`src/rtl/v_tile_pkg.sv`:
```
// Shared types for the v_tile scheduler: FSM state encoding, dest field width
// and the default-sized lane vector alias.
package v_tile_pkg;

  localparam int DEST_W   = 4;
  localparam int VT_WIDTH = 16;
  localparam int VT_LANES = 4;

  typedef logic [VT_LANES-1:0][VT_WIDTH-1:0] vec_t;

  typedef enum logic [2:0] {
    IDLE,
    CFG,
    OPS,
    FIRE,
    RESP
  } sched_state_e;

endpackage

```
`src/rtl/v_tile_sched_rr_arbiter.sv`:
```
// Combinational round-robin arbiter: first set request at or after ptr, wrapping.
module rr_arbiter #(
  parameter  int num_req = 4,
  localparam int IDX_W   = $clog2(num_req)
) (
  input  logic [num_req-1:0] req,
  input  logic [IDX_W-1:0]   ptr,
  output logic [num_req-1:0] grant,
  output logic [IDX_W-1:0]   idx,
  output logic               any
);

  localparam logic [IDX_W:0] N_L = (IDX_W+1)'(num_req);

  logic [num_req-1:0][IDX_W-1:0] cand;
  logic [num_req-1:0]            req_rot;

  // req_rot[k] is the request k positions after ptr
  for (genvar gi = 0; gi < num_req; gi++) begin : g_rot
    localparam logic [IDX_W:0] OFF = (IDX_W+1)'(gi);
    logic [IDX_W:0] sum;
    logic [IDX_W:0] wrapped;
    assign sum         = {1'b0, ptr} + OFF;
    assign wrapped     = sum - N_L;
    assign cand[gi]    = (sum >= N_L) ? wrapped[IDX_W-1:0] : sum[IDX_W-1:0];
    assign req_rot[gi] = req[cand[gi]];
  end

  always_comb begin
    grant = '0;
    idx   = '0;
    any   = 1'b0;
    for (int i = num_req - 1; i >= 0; i--) begin
      if (req_rot[i]) begin
        idx = cand[i];
        any = 1'b1;
      end
    end
    if (any) grant[idx] = 1'b1;
  end

endmodule

```
`src/rtl/v_tile_sched.sv`:
```
// Round-robin job scheduler sharing one v_tile: grant, config write, operand
// writes, fire with timeout, then hold the result until the consumer takes it.
module v_tile_sched
  import v_tile_pkg::*;
#(
  parameter  int width          = 16,
  parameter  int num_inputs     = 4,
  parameter  int num_req        = 4,
  parameter  int timeout_cycles = 64,
  localparam int ID_W           = $clog2(num_req)
) (
  input  logic                                         clk,
  input  logic                                         reset,
  input  logic [num_req-1:0]                           req_valid,
  input  logic [num_req-1:0][width-1:0]                req_cfg,
  input  logic [num_req-1:0][num_inputs-1:0][width-1:0] req_va,
  input  logic [num_req-1:0][num_inputs-1:0][width-1:0] req_vb,
  output logic [num_req-1:0]                           req_grant,
  output logic                                         cfg_en,
  input  logic                                         cfg_rdy,
  input  logic                                         cfg_ack,
  output logic [width-1:0]                             cfg_data,
  output logic                                         va_en,
  input  logic                                         va_rdy,
  input  logic                                         va_ack,
  output logic [num_inputs-1:0][width-1:0]             va_data,
  output logic                                         vb_en,
  input  logic                                         vb_rdy,
  input  logic                                         vb_ack,
  output logic [num_inputs-1:0][width-1:0]             vb_data,
  output logic                                         tile_on,
  input  logic                                         tile_ack,
  input  logic [num_inputs-1:0][width-1:0]             tile_out,
  input  logic [DEST_W-1:0]                            tile_dest,
  output logic                                         res_valid,
  input  logic                                         res_ready,
  output logic [num_inputs-1:0][width-1:0]             res_data,
  output logic [ID_W-1:0]                              res_id,
  output logic [DEST_W-1:0]                            res_dest,
  output logic                                         res_err,
  output logic                                         busy
);

  localparam int             CNT_W    = $clog2(timeout_cycles + 1);
  localparam logic [CNT_W-1:0] CNT_LAST = CNT_W'(timeout_cycles - 1);
  localparam logic [ID_W-1:0]  ID_LAST  = ID_W'(num_req - 1);

  sched_state_e                     state_reg;
  logic [ID_W-1:0]                  ptr_reg;
  logic [num_req-1:0]               req_grant_reg;
  logic [width-1:0]                 cfg_data_reg;
  logic [num_inputs-1:0][width-1:0] va_data_reg;
  logic [num_inputs-1:0][width-1:0] vb_data_reg;
  logic                             va_done_reg;
  logic                             vb_done_reg;
  logic                             tile_on_reg;
  logic [CNT_W-1:0]                 cnt_reg;
  logic                             res_valid_reg;
  logic [num_inputs-1:0][width-1:0] res_data_reg;
  logic [ID_W-1:0]                  res_id_reg;
  logic [DEST_W-1:0]                res_dest_reg;
  logic                             res_err_reg;

  logic [num_req-1:0] arb_grant;
  logic [ID_W-1:0]    arb_idx;
  logic               arb_any;

  rr_arbiter #(.num_req(num_req)) u_arb (
    .req   (req_valid),
    .ptr   (ptr_reg),
    .grant (arb_grant),
    .idx   (arb_idx),
    .any   (arb_any)
  );

  always_ff @(posedge clk) begin
    if (reset) begin
      state_reg     <= IDLE;
      ptr_reg       <= '0;
      req_grant_reg <= '0;
      cfg_data_reg  <= '0;
      va_data_reg   <= '0;
      vb_data_reg   <= '0;
      va_done_reg   <= 1'b0;
      vb_done_reg   <= 1'b0;
      tile_on_reg   <= 1'b0;
      cnt_reg       <= '0;
      res_valid_reg <= 1'b0;
      res_data_reg  <= '0;
      res_id_reg    <= '0;
      res_dest_reg  <= '0;
      res_err_reg   <= 1'b0;
    end else begin
      req_grant_reg <= '0;
      case (state_reg)
        IDLE: begin
          if (arb_any) begin
            cfg_data_reg  <= req_cfg[arb_idx];
            va_data_reg   <= req_va[arb_idx];
            vb_data_reg   <= req_vb[arb_idx];
            req_grant_reg <= arb_grant;
            res_id_reg    <= arb_idx;
            state_reg     <= CFG;
          end
        end
        CFG: begin
          if (cfg_ack) state_reg <= OPS;
        end
        OPS: begin
          // Ports finish independently; advance once both have been acked
          va_done_reg <= va_done_reg | va_ack;
          vb_done_reg <= vb_done_reg | vb_ack;
          if ((va_done_reg | va_ack) && (vb_done_reg | vb_ack)) begin
            va_done_reg <= 1'b0;
            vb_done_reg <= 1'b0;
            tile_on_reg <= 1'b1;
            cnt_reg     <= '0;
            state_reg   <= FIRE;
          end
        end
        FIRE: begin
          if (tile_ack) begin
            res_data_reg  <= tile_out;
            res_dest_reg  <= tile_dest;
            res_err_reg   <= 1'b0;
            tile_on_reg   <= 1'b0;
            res_valid_reg <= 1'b1;
            state_reg     <= RESP;
          end else if (cnt_reg == CNT_LAST) begin
            res_data_reg  <= '0;
            res_err_reg   <= 1'b1;
            tile_on_reg   <= 1'b0;
            res_valid_reg <= 1'b1;
            state_reg     <= RESP;
          end else begin
            cnt_reg <= cnt_reg + 1'b1;
          end
        end
        RESP: begin
          if (res_ready) begin
            res_valid_reg <= 1'b0;
            ptr_reg       <= (res_id_reg == ID_LAST) ? '0 : res_id_reg + 1'b1;
            state_reg     <= IDLE;
          end
        end
        default: state_reg <= IDLE;
      endcase
    end
  end

  // Write enables follow the tile's ready directly so a stalled port never fires
  assign cfg_en    = (state_reg == CFG) && cfg_rdy;
  assign va_en     = (state_reg == OPS) && va_rdy && !va_done_reg;
  assign vb_en     = (state_reg == OPS) && vb_rdy && !vb_done_reg;
  assign req_grant = req_grant_reg;
  assign cfg_data  = cfg_data_reg;
  assign va_data   = va_data_reg;
  assign vb_data   = vb_data_reg;
  assign tile_on   = tile_on_reg;
  assign res_valid = res_valid_reg;
  assign res_data  = res_data_reg;
  assign res_id    = res_id_reg;
  assign res_dest  = res_dest_reg;
  assign res_err   = res_err_reg;
  assign busy      = (state_reg != IDLE);

endmodule
```
`config.mk`:
```
export PLATFORM = asap7
export DESIGN_NAME = v_tile_sched
export DESIGN_NICKNAME = d
export VERILOG_FILES = /design/src/rtl/v_tile_pkg.sv /design/src/rtl/v_tile_sched_rr_arbiter.sv /design/src/rtl/v_tile_sched.sv
export SDC_FILE = /design/constraint.sdc
export NUM_CORES = 1
export LEC_CHECK = 0
export BUFFER_PORTS_ARGS = -buffer_cell BUFx2_ASAP7_75t_R
export CORE_AREA = 1 1 29.6 29.8
export CORNER = BC
export CTS_CLUSTER_SIZE = 25
export DETAILED_ROUTE_END_ITERATION = 7
export DIE_AREA = 0 0 30.6 30.8
export GPL_TIMING_DRIVEN = 0
export PLACE_DENSITY = 0.63
export SLEW_MARGIN = 20
export SYNTH_ARGS = -nofsm -noshare
export SYNTH_HDL_FRONTEND = slang
export SYNTH_SLANG_ARGS = --single-unit
```
`constraint.sdc`:
```
# times in ps, capacitances in fF
create_clock -name clk -period 280 [get_ports clk]
set_input_delay 56 -clock clk [delete_from_list [all_inputs] [get_ports clk]]
set_output_delay 56 -clock clk [all_outputs]
set_load 10 [all_outputs]
```
`asap7_excerpts/config.mk`:
```
# From asap7/config.mk (excerpt)
# The design's config.mk overrides what is set with ?=.
export DONT_USE_CELLS          = *x1p*_ASAP7* *xp*_ASAP7*
export DONT_USE_CELLS          += SDF* ICG*
export MIN_ROUTING_LAYER       ?= M2
export MIN_CLK_ROUTING_LAYER   ?= M4
export MAX_ROUTING_LAYER       ?= M7
```
`asap7_excerpts/tech.lef`:
```
# From asap7/lef/asap7_tech_1x_201209.lef (excerpt)
LAYER M1
  TYPE ROUTING ;
  DIRECTION VERTICAL ;
  PITCH 0.036 ;
  WIDTH 0.018 ;
END M1
LAYER M2
  TYPE ROUTING ;
  DIRECTION HORIZONTAL ;
  WIDTH 0.018 ;
  PITCH 0.045 0.036 ;
END M2
LAYER M3
  TYPE ROUTING ;
  DIRECTION VERTICAL ;
  PITCH 0.036 ;
  WIDTH 0.018 ;
END M3
LAYER M4
  TYPE ROUTING ;
  DIRECTION HORIZONTAL ;
  PITCH 0.048 ;
  WIDTH 0.024 ;
END M4
LAYER M5
  TYPE ROUTING ;
  DIRECTION VERTICAL ;
  PITCH 0.048 ;
  WIDTH 0.024 ;
END M5
LAYER M6
  TYPE ROUTING ;
  DIRECTION HORIZONTAL ;
  PITCH 0.064 ;
  WIDTH 0.032 ;
END M6
LAYER M7
  TYPE ROUTING ;
  DIRECTION VERTICAL ;
  PITCH 0.064 ;
  WIDTH 0.032 ;
  TYPE ROUTING ;
  DIRECTION VERTICAL ;
END M7
# From asap7/lef/asap7sc7p5t_28_R_1x_220121a.lef (excerpt)
SITE asap7sc7p5t
  CLASS CORE ;
  SIZE 0.054 BY 0.270 ;
END asap7sc7p5t
```
`asap7_excerpts/setRC.tcl`:
```
# From asap7/setRC.tcl (excerpt)
# kohm/um and fF/um, for estimates until the routed wires are extracted.
set_layer_rc -layer M2 -resistance 4.62311E-02 -capacitance 1.84542E-01
set_layer_rc -layer M3 -resistance 3.63251E-02 -capacitance 1.53955E-01
set_layer_rc -layer M4 -resistance 2.03083E-02 -capacitance 1.89434E-01
set_layer_rc -layer M5 -resistance 1.93005E-02 -capacitance 1.71593E-01
set_layer_rc -layer M6 -resistance 1.18619E-02 -capacitance 1.76146E-01
set_layer_rc -layer M7 -resistance 1.25311E-02 -capacitance 1.47030E-01
set_wire_rc -signal -resistance 3.23151E-02 -capacitance 1.73323E-01
set_wire_rc -clock -resistance 5.13971E-02 -capacitance 1.44549E-01
```
`asap7_excerpts/cells.lib`:
```
/* Excerpt of the cell library that the flow read, with its values unchanged. Cells: for some kinds
   of gate, the type with the most total area after synthesis of the first run. Some cells of the
   worst setup path after layout of the first run are included. Delay tables are given for some arcs
   of that path, cut to the rows and columns near its slews and loads. Of an arc's conditions, only
   those that set its delay on the path are kept. All files have the units and conditions of the
   first. Everything else is left out. */
/* asap7/lib/NLDM/asap7sc7p5t_AO_RVT_FF_nldm_211120.lib.gz */
library (asap7sc7p5t_AO_RVT_FF_nldm_211120) {
  delay_model : table_lookup;
  capacitive_load_unit (1,ff);
  leakage_power_unit : "1pW";
  time_unit : "1ps";
  voltage_unit : "1V";
  nom_temperature : 0;
  nom_voltage : 0.77;
  operating_conditions (PVT_0P77V_0C) {
    process : 1;
    temperature : 0;
    voltage : 0.77;
  }
  lu_table_template (delay_template_7x7_x1) {
    variable_1 : input_net_transition;
    variable_2 : total_output_net_capacitance;
  }
  cell (AO221x1_ASAP7_75t_R) {
    area : 0.1458;
    leakage_power () {
      value : 77.6341;
    }
    pin (Y) {
      direction : output;
      function : "(A1 * A2) + (B1 * B2) + (C)";
      timing () {
        related_pin : "B1";
        timing_sense : positive_unate;
        timing_type : combinational;
        when : "(A1 * !A2 * B2 * !C)";
        cell_rise (delay_template_7x7_x1) {
          index_1 ("20, 40, 80");
          index_2 ("0.72, 1.44");
          values ( \
            "21.0983, 23.6875", \
            "25.1362, 27.7753", \
            "30.5283, 33.296" \
          );
        }
      }
    }
    pin (A1) {
      direction : input;
      capacitance : 0.524398;
    }
    pin (A2) {
      direction : input;
      capacitance : 0.490212;
    }
    pin (B1) {
      direction : input;
      capacitance : 0.570435;
    }
    pin (B2) {
      direction : input;
      capacitance : 0.537586;
    }
    pin (C) {
      direction : input;
      capacitance : 0.534412;
    }
  }
  cell (AO22x1_ASAP7_75t_R) {
    area : 0.13122;
    pin (Y) {
      direction : output;
      function : "(A1 * A2) + (B1 * B2)";
      timing () {
        related_pin : "B1";
        timing_sense : positive_unate;
        timing_type : combinational;
        when : "(!A1 * A2 * B2)";
        cell_rise (delay_template_7x7_x1) {
          index_1 ("20, 40, 80");
          index_2 ("0.72, 1.44");
          values ( \
            "17.6318, 20.1518", \
            "20.0805, 22.6702", \
            "23.6209, 26.2964" \
          );
        }
      }
    }
    pin (A1) {
      direction : input;
      capacitance : 0.415121;
    }
    pin (A2) {
      direction : input;
      capacitance : 0.451093;
    }
    pin (B1) {
      direction : input;
      capacitance : 0.439486;
    }
    pin (B2) {
      direction : input;
      capacitance : 0.466129;
    }
  }
}
/* asap7/lib/NLDM/asap7sc7p5t_INVBUF_RVT_FF_nldm_220122.lib.gz */
library (asap7sc7p5t_INVBUF_RVT_FF_nldm_211120) {
  lu_table_template (delay_template_7x7_x1) {
    variable_1 : input_net_transition;
    variable_2 : total_output_net_capacitance;
  }
  cell (BUFx2_ASAP7_75t_R) {
    area : 0.0729;
    leakage_power () {
      value : 86.9786;
    }
    pin (Y) {
      direction : output;
      function : "A";
      timing () {
        related_pin : "A";
        timing_sense : positive_unate;
        timing_type : combinational;
        cell_rise (delay_template_7x7_x1) {
          index_1 ("5, 10, 20, 40, 80");
          index_2 ("5.76, 11.52, 23.04");
          values ( \
            "19.2469, 27.0069, 42.2618", \
            "20.7855, 28.5441, 43.7948", \
            "23.4934, 31.2509, 46.5124", \
            "27.2907, 35.1222, 50.3904", \
            "32.3042, 40.0777, 55.4388" \
          );
        }
      }
    }
    pin (A) {
      direction : input;
      capacitance : 0.577042;
    }
  }
}
/* asap7/lib/NLDM/asap7sc7p5t_OA_RVT_FF_nldm_211120.lib.gz */
library (asap7sc7p5t_OA_RVT_FF_nldm_211120) {
  cell (OA211x2_ASAP7_75t_R) {
    area : 0.11664;
    leakage_power () {
      value : 109.87;
    }
    pin (Y) {
      direction : output;
      function : "(A1 * B * C) + (A2 * B * C)";
    }
    pin (A1) {
      direction : input;
      capacitance : 0.541166;
    }
    pin (A2) {
      direction : input;
      capacitance : 0.570419;
    }
    pin (B) {
      direction : input;
      capacitance : 0.437017;
    }
    pin (C) {
      direction : input;
      capacitance : 0.447261;
    }
  }
}
/* asap7/lib/NLDM/asap7sc7p5t_SIMPLE_RVT_FF_nldm_211120.lib.gz */
library (asap7sc7p5t_SIMPLE_RVT_FF_nldm_250407) {
  lu_table_template (delay_template_7x7) {
    variable_1 : input_net_transition;
    variable_2 : total_output_net_capacitance;
  }
  cell (NAND2x1_ASAP7_75t_R) {
    area : 0.08748;
    pin (Y) {
      direction : output;
      function : "(!A) + (!B)";
      timing () {
        related_pin : "A";
        timing_sense : negative_unate;
        timing_type : combinational;
        cell_rise (delay_template_7x7) {
          index_1 ("10, 20, 40, 80");
          index_2 ("1.44, 2.88");
          values ( \
            "11.4082, 15.3268", \
            "14.6909, 18.764", \
            "19.5726, 24.8797", \
            "26.6672, 33.6571" \
          );
        }
      }
    }
    pin (A) {
      direction : input;
      capacitance : 1.07898;
    }
    pin (B) {
      direction : input;
      capacitance : 1.08055;
    }
  }
}
/* asap7/lib/NLDM/asap7sc7p5t_SEQ_RVT_FF_nldm_220123.lib */
library (asap7sc7p5t_SEQ_RVT_FF_nldm_220123) {
  lu_table_template (delay_template_7x7) {
    variable_1 : input_net_transition;
    variable_2 : total_output_net_capacitance;
  }
  cell (DFFHQNx1_ASAP7_75t_R) {
    area : 0.2916;
    leakage_power () {
      value : 150.698;
    }
    pin (QN) {
      direction : output;
      function : "IQN";
      timing () {
        related_pin : "CLK";
        timing_sense : non_unate;
        timing_type : rising_edge;
        cell_fall (delay_template_7x7) {
          index_1 ("5, 10, 20");
          index_2 ("5.76, 11.52");
          values ( \
            "50.4255, 65.2031", \
            "51.954, 66.7169", \
            "54.6668, 69.46" \
          );
        }
      }
    }
    pin (CLK) {
      direction : input;
      capacitance : 0.52201;
    }
    pin (D) {
      direction : input;
      capacitance : 0.62135;
    }
    ff (IQN,IQNN) {
      clocked_on : "CLK";
      next_state : "!D";
    }
  }
}
```
## Word level (Yosys, flattened, before mapping)

Index checks and enable logic that the tools add are counted.

- Flip-flop bits (word level): 235
- Output and inout port bits: 225
- Word-level logic and storage cells: 136

- Add/subtract/negate cells: 9
- $lt $le $gt $ge: 10
- Equal/unequal tests: 13
- Mux-type cells: 53
- Bitwise operators: 4
- Reduce and logical (&&, ||, !) cells: 23

Operators by type and width:

| kind | number |
|---|---|
| 64-bit binary-select mux with 2-bit select | 2 |
| 64-bit 2-to-1 mux | 4 |
| 16-bit binary-select mux with 2-bit select | 1 |
| 7-bit 2-to-1 mux | 3 |
| 1-bit 2-to-1 mux | 18 |
| 2-bit 2-to-1 mux | 9 |
| 3-bit 2-to-1 mux | 6 |
| 16-bit 2-to-1 mux | 1 |
| 2-bit by 3-bit < comparator with 1-bit output, second input constant | 5 |
| 3-bit case mux with 5 select lines | 1 |
| 7-bit case mux with 2 select lines | 1 |
| 2-bit inequality test, second input constant | 6 |
| 3-bit >= comparator, second input constant | 3 |
| 1-bit binary-select mux with 2-bit select | 4 |
| 2-bit AND reduction | 4 |
| 2-bit by 1-bit subtractor with 2-bit output, second input constant | 4 |
| 7-bit by 1-bit adder with 7-bit output, second input constant | 1 |
| 7-bit by 6-bit equality test with 1-bit output, second input constant | 1 |
| 1-bit logical AND | 7 |
| 2-bit by 2-bit adder with 3-bit output, second input constant | 2 |
| 3-bit by 2-bit equality test with 1-bit output, second input constant | 2 |
| 3-bit AND reduction | 2 |
| 2-bit nonzero test | 3 |
| 5-bit AND reduction | 1 |
| other kinds (17) | 21 |

## Logic depth before layout (Yosys ltp)

Gate-level depths: netlist of the first run.

- Depth in word-level cells: 13
- Mapped depth: 9
- Depth with buffers taken out: 5

## Cells and area by module

Synthesis of the first run repeated with hierarchy kept, for this count alone.

- Cells, all modules: 2097
- Area total of the unflattened synthesis: 229.708 µm²

By module, submodules not included:

| module | times used | cells an instance | area each (µm²) | sequential area each (µm²) |
|---|---|---|---|---|
| v_tile_sched | 1 | 2064 | 226.180 | 68.526 |
| rr_arbiter | 1 | 33 | 3.528 | 0.000 |

## Least setup slack after synthesis of the first run

No wires, ideal clock.

- Path kind: input -> register
- Start: input port req_valid[2]
- End: register cfg_data_reg[0] (netlist: cfg_data[0])
- Setup time: 9.7 ps
- Data arrival time: 220.0 ps
- Data required time: 270.3 ps
- Path slack: 50.2 ps
- Cell stages on the path: 7
- Buffers on the path: 3
- Cell sequence: BUFx4f AOI221x1 BUFx3 BUFx3 OA211x2 OA211x2 AO221x1

- Longest elaborated chain between the ends: 8

Ends and longest elaborated chain:

| what | line | RTL |
|---|---|---|
| from (decl) | v_tile_sched.sv:14 | `input logic [num_req-1:0] req_valid,` |
| 1-bit binary-select mux with 2-bit select | v_tile_sched_rr_arbiter.sv:26 | `assign req_rot[gi] = req[cand[gi]];` |
| 1-bit 2-to-1 mux (implied by the code) | v_tile_sched_rr_arbiter.sv:26 |  |
| 2-bit 2-to-1 mux (4 in a row) | v_tile_sched_rr_arbiter.sv:34 | `if (req_rot[i]) begin` |
| 16-bit binary-select mux with 2-bit select | v_tile_sched.sv:98 | `cfg_data_reg <= req_cfg[arb_idx];` |
| 16-bit 2-to-1 mux (implied by the code) | v_tile_sched.sv:98 |  |
| to (signal assigned) | v_tile_sched.sv:98 |  |
| to (decl) | v_tile_sched.sv:51 | `logic [width-1:0] cfg_data_reg;` |

Parallel ways exist; a longest one is shown, timed or not. The select of a mux whose other input is x is not followed.
A chain may end at the register's enable or synchronous reset.

## Final worst setup path of the first run

- Start: register ptr_reg[0]
- End: register vb_data_reg (netlist bit vb_data[35])

- Longest elaborated chain between the ends: 11

Ends and longest elaborated chain:

| what | line | RTL |
|---|---|---|
| from (decl) | v_tile_sched.sv:49 | `logic [ID_W-1:0] ptr_reg;` |
| from (signal assigned) | v_tile_sched.sv:142 | `ptr_reg <= (res_id_reg == ID_LAST) ? '0 : res_id_reg + 1'b1;` |
| 2-bit by 2-bit adder with 3-bit output | v_tile_sched_rr_arbiter.sv:23 | `assign sum = {1'b0, ptr} + OFF;` |
| 3-bit >= comparator / 2-bit by 1-bit subtractor with 2-bit output (equally long branches) | v_tile_sched_rr_arbiter.sv:25, v_tile_sched_rr_arbiter.sv:24 |  |
| 2-bit 2-to-1 mux | v_tile_sched_rr_arbiter.sv:25 | `assign cand[gi] = (sum >= N_L) ? wrapped[IDX_W-1:0] : sum[IDX_W-1:0];` |
| 1-bit binary-select mux with 2-bit select | v_tile_sched_rr_arbiter.sv:26 |  |
| 1-bit 2-to-1 mux (implied by the code) | v_tile_sched_rr_arbiter.sv:26 |  |
| 2-bit 2-to-1 mux (4 in a row) | v_tile_sched_rr_arbiter.sv:34 |  |
| 64-bit binary-select mux with 2-bit select | v_tile_sched.sv:100 | `vb_data_reg <= req_vb[arb_idx];` |
| 64-bit 2-to-1 mux (implied by the code) | v_tile_sched.sv:100 |  |
| to (signal assigned) | v_tile_sched.sv:100 |  |
| to (decl) | v_tile_sched.sv:53 | `logic [num_inputs-1:0][width-1:0] vb_data_reg;` |

Parallel ways exist; a longest one is shown, timed or not. The select of a mux whose other input is x is not followed.

## Use of the excerpt's cells after synthesis of the first run

Instances and area:

| cell type | number | area (µm²) |
|---|---|---|
| DFFHQNx1 | 235 | 68.526 |
| OA211x2 | 446 | 52.021 |
| AO221x1 | 147 | 21.433 |
| BUFx2 | 210 | 15.309 |
| NAND2x1 | 13 | 1.137 |
| AO22x1 | 3 | 0.394 |
| types not in the excerpt (24) | 680 | 55.317 |
| all cells | 1734 | 214.136 |

## Worst setup path after layout of the first run, arc by arc

Extracted parasitics: loads include the wires, and delays are computed at the effective capacitance, not at the whole load.

- Path kind: register -> register
- Clock arrival at the launching flip-flop: 69.1 ps

Arcs:

| cell type | pins | edge in and out | wire delay to the input (ps) | input transition (ps) | fanout | load (fF) | arc delay (ps) |
|---|---|---|---|---|---|---|---|
| DFFHQNx1 | CLK->QN | rise->fall | 0.0 | 13.8 | 7 | 5.76 | 52.5 |
| NAND2x1 | A->Y | fall->rise | 0.8 | 39.5 | 3 | 1.71 | 20.4 |
| AO22x1 | B1->Y | rise->rise | 0.1 | 22.3 | 1 | 0.66 | 17.7 |
| AO22x1 | B2->Y | rise->rise | 0.1 | 9.2 | 1 | 0.59 | 15.9 |
| BUFx2 | A->Y | rise->rise | 0.0 | 8.9 | 10 | 16.12 | 32.0 |
| BUFx2 | A->Y | rise->rise | 3.0 | 55.5 | 10 | 10.76 | 33.4 |
| BUFx2 | A->Y | rise->rise | 3.5 | 40.5 | 10 | 10.65 | 32.8 |
| AO32x1 | A3->Y | rise->rise | 1.7 | 37.7 | 1 | 2.89 | 27.6 |
| AO221x1 | B1->Y | rise->rise | 0.9 | 23.6 | 1 | 0.67 | 21.6 |

- Data arrival time: 333.1 ps
- Data required time: 340.0 ps
- Path slack: 6.9 ps

==> results of run 1 <==
[critical path, cell delays in order, from the launching register on]
cell and delay (ps):
DFFHQNx1 53, NAND2x1 20, AO22x1 18, AO22x1 16
BUFx2 32, BUFx2 33, BUFx2 33, AO32x1 28
AO221x1 22
[stage by stage]
step                      TNS (ps)  instances  total power (W)
final                            0       2913         0.007526
after global routing             0       2913         0.007731
after CTS                        0       2911         0.007543
after detailed placement     -2094       2880         0.006455
after global placement       -2196       2880         0.006449
after floorplan                  0       1734         0.005371
[timing repair]
action,CTS,global route
hold buffers,4,0
resized for setup,0,5
pin swaps,1,1
hold endpoints to repair,6,0
setup endpoints to repair,6,65
setup buffers,0,2
[final timing paths]
| path | startpoint | end | slack [ps] | cells after the start |
|---|---|---|---|---|
| min | tile_dest[3] | res_dest[3] | 5 | 2 |
| max | ptr_reg[0] | vb_data[35] | 7 | 8 |
| max reg2reg | ptr_reg[0] | vb_data[35] | 7 | 8 |
| min reg2reg | cnt_reg[6] | cnt_reg[6] | 44 | 2 |
[logic make-up after synthesis]
| family | share of synthesized area, % |
|---|---|
| AO/OA/AOI/OAI | 48.38 |
| XOR/XNOR | 0.07490 |
| buffers and inverters | 14.34 |
| flip-flops | 32.00 |
| AND/OR/NAND/NOR | 5.209 |
[area by class of cell]
class / count / area share [%]
clock inverter: 7 / 0.4620
multi-input combinational: 961 / 39.15
buffer: 233 / 5.931
sequential: 235 / 23.35
clock buffer: 20 / 1.893
tap: 266 / 2.643
inverter: 305 / 4.550
timing repair buffer: 886 / 22.02
[power breakdown]
part           total (W)  internal (W)  switching, W
combinational    0.00432       0.00152       0.00280
clock            0.00111      0.000580      0.000529
sequential       0.00210       0.00198      0.000121
[cells in the final DEF, fill, tap and decap left out, types with 3 or more instances in the layout]
cell	count
BUFx8	3
AND3x1	13
AO221x1	147
INVx1	304
OAI22x1	65
BUFx3	29
AO21x1	10
OAI21x1	5
OR3x1	12
INVx3	3
NAND2x1	13
AND2x2	73
OA211x2	446
OA21x2	5
DFFHQNx1	235
NOR2x1	9
AO22x1	3
BUFx2	1090
AO32x1	145
AND4x1	3
BUFx16f	13
[metal layers]
| metal | wire length, µm | GRT usage, % | vias to the layer above |
|---|---|---|---|
| M1 | - | - | 8454 |
| M2 | 3357 | 25.48 | 12210 |
| M3 | 4115 | 21.11 | 2365 |
| M4 | 1761 | 7.543 | 612 |
| M5 | 825 | 5.828 | 8 |
| M6 | 0 | 0 | 4 |
| M7 | 5 | 0 | - |
[cell usage after synthesis, types with 10 or more instances]
cell type	instances
AND2x2	73
DFFHQNx1	235
AND3x1	13
BUFx3	22
OAI22x1	65
AO221x1	147
AO32x1	145
OR3x1	12
OA211x2	446
NAND2x1	13
INVx1	304
BUFx2	210
AO21x1	10
==> impl_metrics.json, run 1 <==
{
  "timing.final.setup_violations": 0,
  "critPathMaxFanout": 10,
  "numCtsBuffers": 16,
  "numClockSinks": 235,
  "synth.yosys.warnings": 1,
  "cts_htree_levels": 1,
  "overflow": 0,
  "proportion_of_layout_cells_with_a_drive_suffix_above_1_pct": 63.28,
  "synth_area_um2": 214.1,
  "worst_path_required_ps": 340,
  "cap_violations": 0,
  "synth_async_sr_flop_share_pct": 0,
  "first_iter_violations": 854,
  "floorplan.core_area_um2": 817.6,
  "antenna_cells_inserted": 0,
  "floorplan.die.height_um": 30.80,
  "die_w_um": 30.60,
  "ys_dominant_reg_cell": "DFFHQNx1",
  "clk_pin_slew_worst_paths_ps": 16,
  "synthesized_nets": 2392,
  "detail_route.wl_per_cell_um": 3.456,
  "synth_largest_type_area_fraction_pct": 32.00,
  "worst_slew_margin_rel_pct": 73.68,
  "power.static_leakage_nw": 177.3,
  "crit_path_end_kind": "flip-flop",
  "die_ar_um2": 942.5,
  "syn-instance-count": 1734,
  "std_cell_rows": 106,
  "ys_seq_elements": 235,
  "power_density_nw_per_um2": 25640,
  "hpwl_after_detailed_placement_mm": 8.160,
  "min_period_over_period_pct": 97.55,
  "first_global_vias": 20741,
  "hold_viol_final": 0,
  "avgSynthCellArea_um2": 0.1235,
  "postLayoutSetupSlackWorst_ps": 6.868,
  "ctsLongestPathBuffers": 3,
  "grt_pass1_wl_mm": 13.67,
  "global_route.usage.total_pct": 12.07,
  "flow.area_growth_from_synthesis_pct": 37.06,
  "utilization_pct": 35.90,
  "hold-worst-slack_ps": 4.531,
  "drv_slew": 0,
  "ys_types": 30,
  "endpoint_arrival_time_on_the_critical_path_ps": 333,
  "startpoint_type_of_the_worst_setup_path": "flip-flop",
  "dr_total_vias": 23653,
  "seq_area_um2": 68.53,
  "worstHoldPathType": "in -> reg",
  "path_class": "reg -> reg",
  "worst_pin_slew_ps": 84.23,
  "detail-route-antenna-nets": 0,
  "routed_via_density": 8.120,
  "synth_sequential_area_ratio_pct": 32.00,
  "fill_cells": 4137,
  "vdd_drop_max_mv": 6.070,
  "buffer_ports.inserted": 880,
  "post-route-drc-count": 0,
  "drtPass1Iterations": 5,
  "maximum_number_of_pins_on_one_net_before_global_route_repair": 23,
  "post_dp_cell_area_um2": 286.0,
  "stdcell_area_um2": 293.5,
  "outcome": "finished, final reports clean",
  "time_the_final_worst_path_needs_with_i_o_delays_and_setup_ps": 273.1,
  "floorplan.initialDensity_pct": 26.19,
  "multi_input_area_um2": 114.9,
  "totalWireLength_mm": 10.07,
  "fin_skew_ps": 8.851,
  "cts_tree": "done",
  "preCtsSetupSlack_ps": -27.05,
  "post_synth_main_area_contributors": "DFFHQNx1, OA211x2, AO221x1",
  "cell_chosen_for_the_clock_root": "BUFx8",
  "net_count_reported_at_finish": 3296,
  "synth_top_cell_by_area": "DFFHQNx1",
  "io_pins": 883,
  "rsz0062_at_grt": "no",
  "max_freq_ghz": 3.661,
  "worstSkewPairLatency_ps": 70,
  "gpl.final_weighted_congestion": 0.6256
}
No activity file was read; power rests on OpenSTA's default activity.
==> run 2: changes to the inputs <==
--- a/config.mk
+++ b/config.mk
@@ -6,11 +6,11 @@
 export NUM_CORES = 1
 export LEC_CHECK = 0
 export BUFFER_PORTS_ARGS = -buffer_cell BUFx2_ASAP7_75t_R
-export CORE_AREA = 1 1 29.6 29.8
+export CORE_AREA = 1 1 29.5 29.7
 export CORNER = BC
 export CTS_CLUSTER_SIZE = 25
 export DETAILED_ROUTE_END_ITERATION = 7
-export DIE_AREA = 0 0 30.6 30.8
+export DIE_AREA = 0 0 30.5 30.7
 export GPL_TIMING_DRIVEN = 0
 export PLACE_DENSITY = 0.63
 export SLEW_MARGIN = 20
==> run 2 against run 1 <==
Final cell count about the same. Clock skew is 2.4 ps lower. Non-clock buffer count is 2 lower. Setup slack gained 2.6 ps. Sequential share of layout area is essentially flat. Maximum frequency grew 0.98%. Critical endpoint is now vb_data[34]. Largest cell class unchanged. Largest power group unchanged.
==> impl_metrics.json, run 2 (same netlist as run 1, synthesis figures left out) <==
{
  "outcome": "finished, final reports clean",
  "min_period_over_period_pct": 96.60,
  "power_density_nw_per_um2": 25520,
  "p_total_w": 0.007501,
  "worstHoldPathType": "in -> reg",
  "ctsLongestPathBuffers": 3,
  "vdd_drop_max_mv": 8.467,
  "worstSkewPairLatency_ps": 69,
  "layout_common_cells": "BUFx2, OA211x2, INVx1",
  "buffer_ports.inserted": 880,
  "crit_path_end_kind": "flip-flop",
  "drv_slew": 0,
  "final_common_cell": "BUFx2",
  "worst_slew_margin_rel_pct": 73.34,
  "endpoint_arrival_time_on_the_critical_path_ps": 330,
  "max_freq_ghz": 3.697,
  "floorplan.initialDensity_pct": 26.29,
  "finalSetupTns_ps": 0,
  "clk_pin_slew_worst_paths_ps": 16,
  "worstReg2RegStart": "ptr_reg[0]",
  "routed_via_density": 8.068,
  "cts_htree_levels": 1,
  "global_route.usage.total_pct": 12.08,
  "numCtsBuffers": 16,
  "path_class": "reg -> reg",
  "grt_pass1_wl_mm": 13.53,
  "numClockSinks": 235,
  "power.static_leakage_nw": 177.1,
  "cts_tree": "done",
  "rsz0062_at_grt": "no",
  "hpwl_after_detailed_placement_mm": 8.189,
  "maximum_number_of_pins_on_one_net_before_global_route_repair": 25,
  "reg_to_reg_critical_path_endpoint": "vb_data[34]",
  "rr_worst_depth": 8,
  "floorplan.core_area_um2": 814.5,
  "critPathMaxFanout": 10,
  "min_to": "res_data[9]",
  "gpl.final_weighted_congestion": 0.6399,
  "hold_viol_final": 0,
  "worst-r2r-setup-slack_ps": 10,
  "floorplan.die.height_um": 30.70,
  "dr_total_vias": 23495,
  "timing.final.setup_violations": 0,
  "post-route-drc-count": 0,
  "drtPass1Iterations": 5,
  "die_ar_um2": 936.4,
  "cell_chosen_for_the_clock_root": "BUFx8",
  "route.m4.wl_mm": 1.773,
  "detail-route-antenna-nets": 0,
  "hold_path.startpoint": "tile_out[9]",
  "net_count_reported_at_finish": 3294,
  "flow.area_growth_from_synthesis_pct": 37.25,
  "wl_m2_mm": 3.393,
  "detail_route.wl_per_cell_um": 3.463,
  "antenna_cells_inserted": 0,
  "startpoint_type_of_the_worst_setup_path": "flip-flop",
  "proportion_of_layout_cells_with_a_drive_suffix_above_1_pct": 63.27,
  "io_pins": 883,
  "worst_path_required_ps": 340,
  "overflow": 0,
  "worst_pin_slew_ps": 85.30,
  "die_w_um": 30.50,
  "time_the_final_worst_path_needs_with_i_o_delays_and_setup_ps": 270.5,
  "std_cell_rows": 106,
  "first_global_vias": 20422,
  "m3RoutedLength_mm": 4.056,
  "totalWireLength_mm": 10.08,
  "hold-worst-slack_ps": 8.611,
  "fin_skew_ps": 6.448,
  "first_iter_violations": 854,
  "timing.hold.worst_path_depth": 4,
  "cap_violations": 0
}
run 2: power breakdown:
part | leakage [nW] | internal [W] | switching [W]
clock network | 6.06 | 0.000557 | 0.000538
logic | 133 | 0.00151 | 0.00279
registers | 38.3 | 0.00198 | 0.000119
run 2: routing by layer:
metal	global-route usage [%]	share of wire, %	vias up
M5	5.444	8.4	12
M4	7.793	18	599
M2	25.65	34	11996
M1	-	-	8451
M7	0.05972	0.060	-
M6	0	0	8
M3	21.01	40	2429
run 2: worst max path at each step:
stage / start / endpoint / slack (ps) / cells past startpoint
2_1_floorplan: req_valid[2] / cfg_data[0] / 50 / 7
3_3_place_gp: req_valid[3] / vb_data[58] / -34 / 8
3_5_place_dp: req_valid[3] / vb_data[61] / -35 / 8
4_1_cts: state_reg[2] / va_en / 5 / 5
5_1_grt: ptr_reg[0] / vb_data[36] / 1 / 8
6_report: ptr_reg[0] / vb_data[34] / 10 / 8
run 2: cell type report:
class / count / area [µm²]
clock buffer: 19 / 5.234
inverter: 305 / 13.36
buffer: 233 / 17.35
tap: 266 / 7.757
timing repair buffer: 884 / 64.52
sequential: 235 / 68.53
fill: 4100 / 520.6
multi-input combinational: 961 / 114.9
clock inverter: 9 / 2.260
run 2: per-stage QoR:
step | std cells | utilization [%] | cell area, µm² | worst slack [ps]
after floorplan | 1734 | - | 214.1 | 50.24
after global placement | 2880 | 35.12 | 286.0 | -34.11
after detailed placement | 2880 | 35.12 | 286.0 | -34.92
after CTS | 2912 | 36.08 | 293.9 | 4.902
after global routing | 2912 | 36.09 | 293.9 | 1.467
final | 2912 | 36.09 | 293.9 | 9.510
run 2: repair_timing:
item / 4_1_cts / 5_1_grt
hold buffers: 1 / 0
resized for setup: 0 / 2
endpoints found under the setup margin: 16 / 2
hold endpoints to repair: 1 / 0
pin swaps: 1 / 0
setup buffers: 3 / 0
gates cloned: 0 / 0
run 2: critical path: stages (launching register included):
cell	delay, ps
DFFHQNx1	52
NAND2x1	20
AO22x1	17
AO22x1	16
BUFx2	32
BUFx2	35
BUFx2	33
AO32x1	28
AO221x1	23
==> run 3: changes to the inputs <==
--- a/config.mk
+++ b/config.mk
@@ -6,14 +6,16 @@
 export NUM_CORES = 1
 export LEC_CHECK = 0
 export BUFFER_PORTS_ARGS = -buffer_cell BUFx2_ASAP7_75t_R
-export CORE_AREA = 1 1 29.5 29.7
+export CORE_AREA = 1 1 28.8 29
 export CORNER = BC
 export CTS_CLUSTER_SIZE = 25
 export DETAILED_ROUTE_END_ITERATION = 7
-export DIE_AREA = 0 0 30.5 30.7
+export DIE_AREA = 0 0 29.8 30
 export GPL_TIMING_DRIVEN = 0
-export PLACE_DENSITY = 0.63
+export PLACE_DENSITY = 0.67
 export SLEW_MARGIN = 20
 export SYNTH_ARGS = -nofsm -noshare
 export SYNTH_HDL_FRONTEND = slang
+export SYNTH_HIERARCHICAL = 1
+export SYNTH_MINIMUM_KEEP_SIZE = 0
 export SYNTH_SLANG_ARGS = --single-unit
==> run 3 against run 2 <==
Final cell count rose by 13%. Synthesized cell count is 21% higher. Wire length decreased by 2.7%. Clock power up 5%. Area after synthesis rose by 7.3%. Sequential share of layout area fell by 1.6 points. Sequential power down 2%. Maximum frequency fell by 1.3%. Global-route usage increased by 0.26 points. Non-clock buffer count fell by 41.
==> impl_metrics.json, run 3 <==
{
  "worst_pin_slew_ps": 57.51,
  "antenna_cells_inserted": 0,
  "timing.final.setup_violations": 0,
  "synth_async_sr_flop_share_pct": 0,
  "syn-instance-count": 2097,
  "post_synth_main_area_contributors": "DFFHQNx1, OA211x2, NAND2x1",
  "power.static_leakage_nw": 200.9,
  "post-place-cells": 3233,
  "min_period_over_period_pct": 97.90,
  "hold_viol_final": 0,
  "list_of_most_frequent_post_synthesis_cells": "INVx1, OA211x2, NAND2x1",
  "ctsHoldBuffers": 0,
  "floorplan.core_area_um2": 771.9,
  "worst_slew_margin_rel_pct": 82.03,
  "worstSkewPairLatency_ps": 66,
  "ctsLongestPathBuffers": 3,
  "clk_pin_slew_worst_paths_ps": 15,
  "path_class": "reg -> reg",
  "max_freq_ghz": 3.648,
  "detail_route.wl_per_cell_um": 2.987,
  "startpoint_type_of_the_worst_setup_path": "flip-flop",
  "gpl.final_weighted_congestion": 0.6323,
  "first_iter_violations": 495,
  "final-instance-count-excl-fill": 3283,
  "std_cell_rows": 103,
  "numCtsBuffers": 16,
  "synthesized_nets": 2755,
  "io_pins": 883,
  "hold-worst-slack_ps": 7.258,
  "fill_cells": 4111,
  "proportion_of_layout_cells_with_a_drive_suffix_above_1_pct": 54.51,
  "final_common_cell": "BUFx2",
  "cts_htree_levels": 1,
  "ys_seq_elements": 235,
  "dr_total_vias": 22938,
  "post-route-drc-count": 0,
  "endpoint_arrival_time_on_the_critical_path_ps": 337,
  "synth_area_um2": 229.7,
  "first_global_vias": 20992,
  "die_ar_um2": 894.0,
  "vdd_drop_max_mv": 7.610,
  "outcome": "finished, final reports clean",
  "drv_slew": 0,
  "global_route.usage.total_pct": 12.34,
  "preCtsSetupSlack_ps": -59.61,
  "cts_tree": "done",
  "cap_violations": 0,
  "crit_path_end_kind": "flip-flop",
  "ys_dominant_reg_cell": "DFFHQNx1",
  "worstHoldPathType": "in -> reg",
  "numClockSinks": 235,
  "synth.yosys.warnings": 33,
  "floorplan.initialDensity_pct": 29.76,
  "critPathMaxFanout": 10,
  "avgSynthCellArea_um2": 0.1095,
  "die_w_um": 29.80,
  "drtPass1Iterations": 4,
  "postLayoutSetupSlackWorst_ps": 5.868,
  "synth_top_cell_by_area": "DFFHQNx1",
  "synth_largest_type_area_fraction_pct": 29.83,
  "grt_pass1_wl_mm": 13.27,
  "ys_types": 38,
  "post_dp_cell_area_um2": 301.2,
  "detail-route-antenna-nets": 0,
  "overflow": 0,
  "rsz0062_at_grt": "yes",
  "totalWireLength_mm": 9.807,
  "maximum_number_of_pins_on_one_net_before_global_route_repair": 23,
  "buffer_ports.inserted": 878,
  "power_density_nw_per_um2": 24880,
  "rr_worst_depth": 12,
  "time_the_final_worst_path_needs_with_i_o_delays_and_setup_ps": 274.1,
  "layout_common_cells": "BUFx2, INVx1, OA211x2",
  "floorplan.die.height_um": 30,
  "routed_via_density": 6.987,
  "stdcell_area_um2": 315.0,
  "fin_skew_ps": 5.464,
  "flow.area_growth_from_synthesis_pct": 37.12,
  "synth_sequential_area_ratio_pct": 29.83,
  "timing.hold.worst_path_depth": 2,
  "worst_path_required_ps": 343,
  "hpwl_after_detailed_placement_mm": 7.992,
  "net_count_reported_at_finish": 3674,
  "synthMostInstantiatedCell": "INVx1",
  "cell_chosen_for_the_clock_root": "BUFx8"
}
run 3: report_power, final:
group	internal [W]	switching [W]
clock	0.000633	0.000519
combinational	0.00168	0.00294
sequential	0.00195	0.000117
run 3: timing repair:
action	4_1_cts	5_1_grt
gates resized for setup	72	66
setup buffers	2	15
endpoints found under the setup margin	127	82
cloned	3	6
pin swaps	0	1
run 3: cell type report:
class	count	area (µm²)	area share, %
clock inverter	4	1.108	0.3518
sequential	235	68.53	21.76
buffer	173	19.81	6.291
inverter	493	21.67	6.879
timing repair buffer	903	66.81	21.21
clock buffer	23	6.182	1.963
multi-input combinational	1194	123.3	39.16
tap	258	7.523	2.389
run 3: layer usage:
metal | share of wire, % | vias up | global-route usage, % | wire length [µm]
M1 | - | 8645 | - | -
M2 | 34 | 11689 | 25.73 | 3359
M3 | 42 | 1970 | 22.66 | 4105
M4 | 15 | 626 | 6.534 | 1444
M5 | 9.1 | 8 | 6.083 | 890
M6 | 0.071 | 0 | 0 | 7
M7 | 0 | - | 0 | 0
run 3: worst paths after layout:
| kind | start | endpoint | slack, ps |
|---|---|---|---|
| setup / recovery | ptr_reg[0] | va_data[51] | 6 |
| hold / removal | tile_dest[0] | res_dest[0] | 7 |
| setup reg to reg | ptr_reg[0] | va_data[51] | 6 |
| hold reg to reg | cnt_reg[6] | cnt_reg[6] | 43 |
run 3: worst max-delay path: stages, from the launching register on:
cell	delay, ps
DFFHQNx1	36
INVx1	10
BUFx6f	16
AND2x4	15
AO21x2	19
OA211x2	32
BUFx6f	19
BUFx2	24
BUFx6f	22
NAND2x1	13
OA211x2	21
OAI21x1	7
OA211x2	26
run 3: cells by family (layout without fill, tap and decap cells):
group           after synthesis  in the layout  share of synthesized area [%]
buf+inv                     669           1596                          16.55
compound gates              669            670                          33.40
simple gates                523            523                          20.15
xor+xnor                      1              1                        0.06982
flops                       235            235                          29.83
run 3: through the flow:
step | utilization (%) | total power [W] | setup TNS [ps]
2_1_floorplan | - | 0.005580 | 0
3_3_place_gp | 39.03 | 0.006661 | -5670
3_5_place_dp | 39.03 | 0.006666 | -5760
4_1_cts | 40.27 | 0.007826 | 0
5_1_grt | 40.81 | 0.008045 | -5.150
6_report | 40.81 | 0.007838 | 0
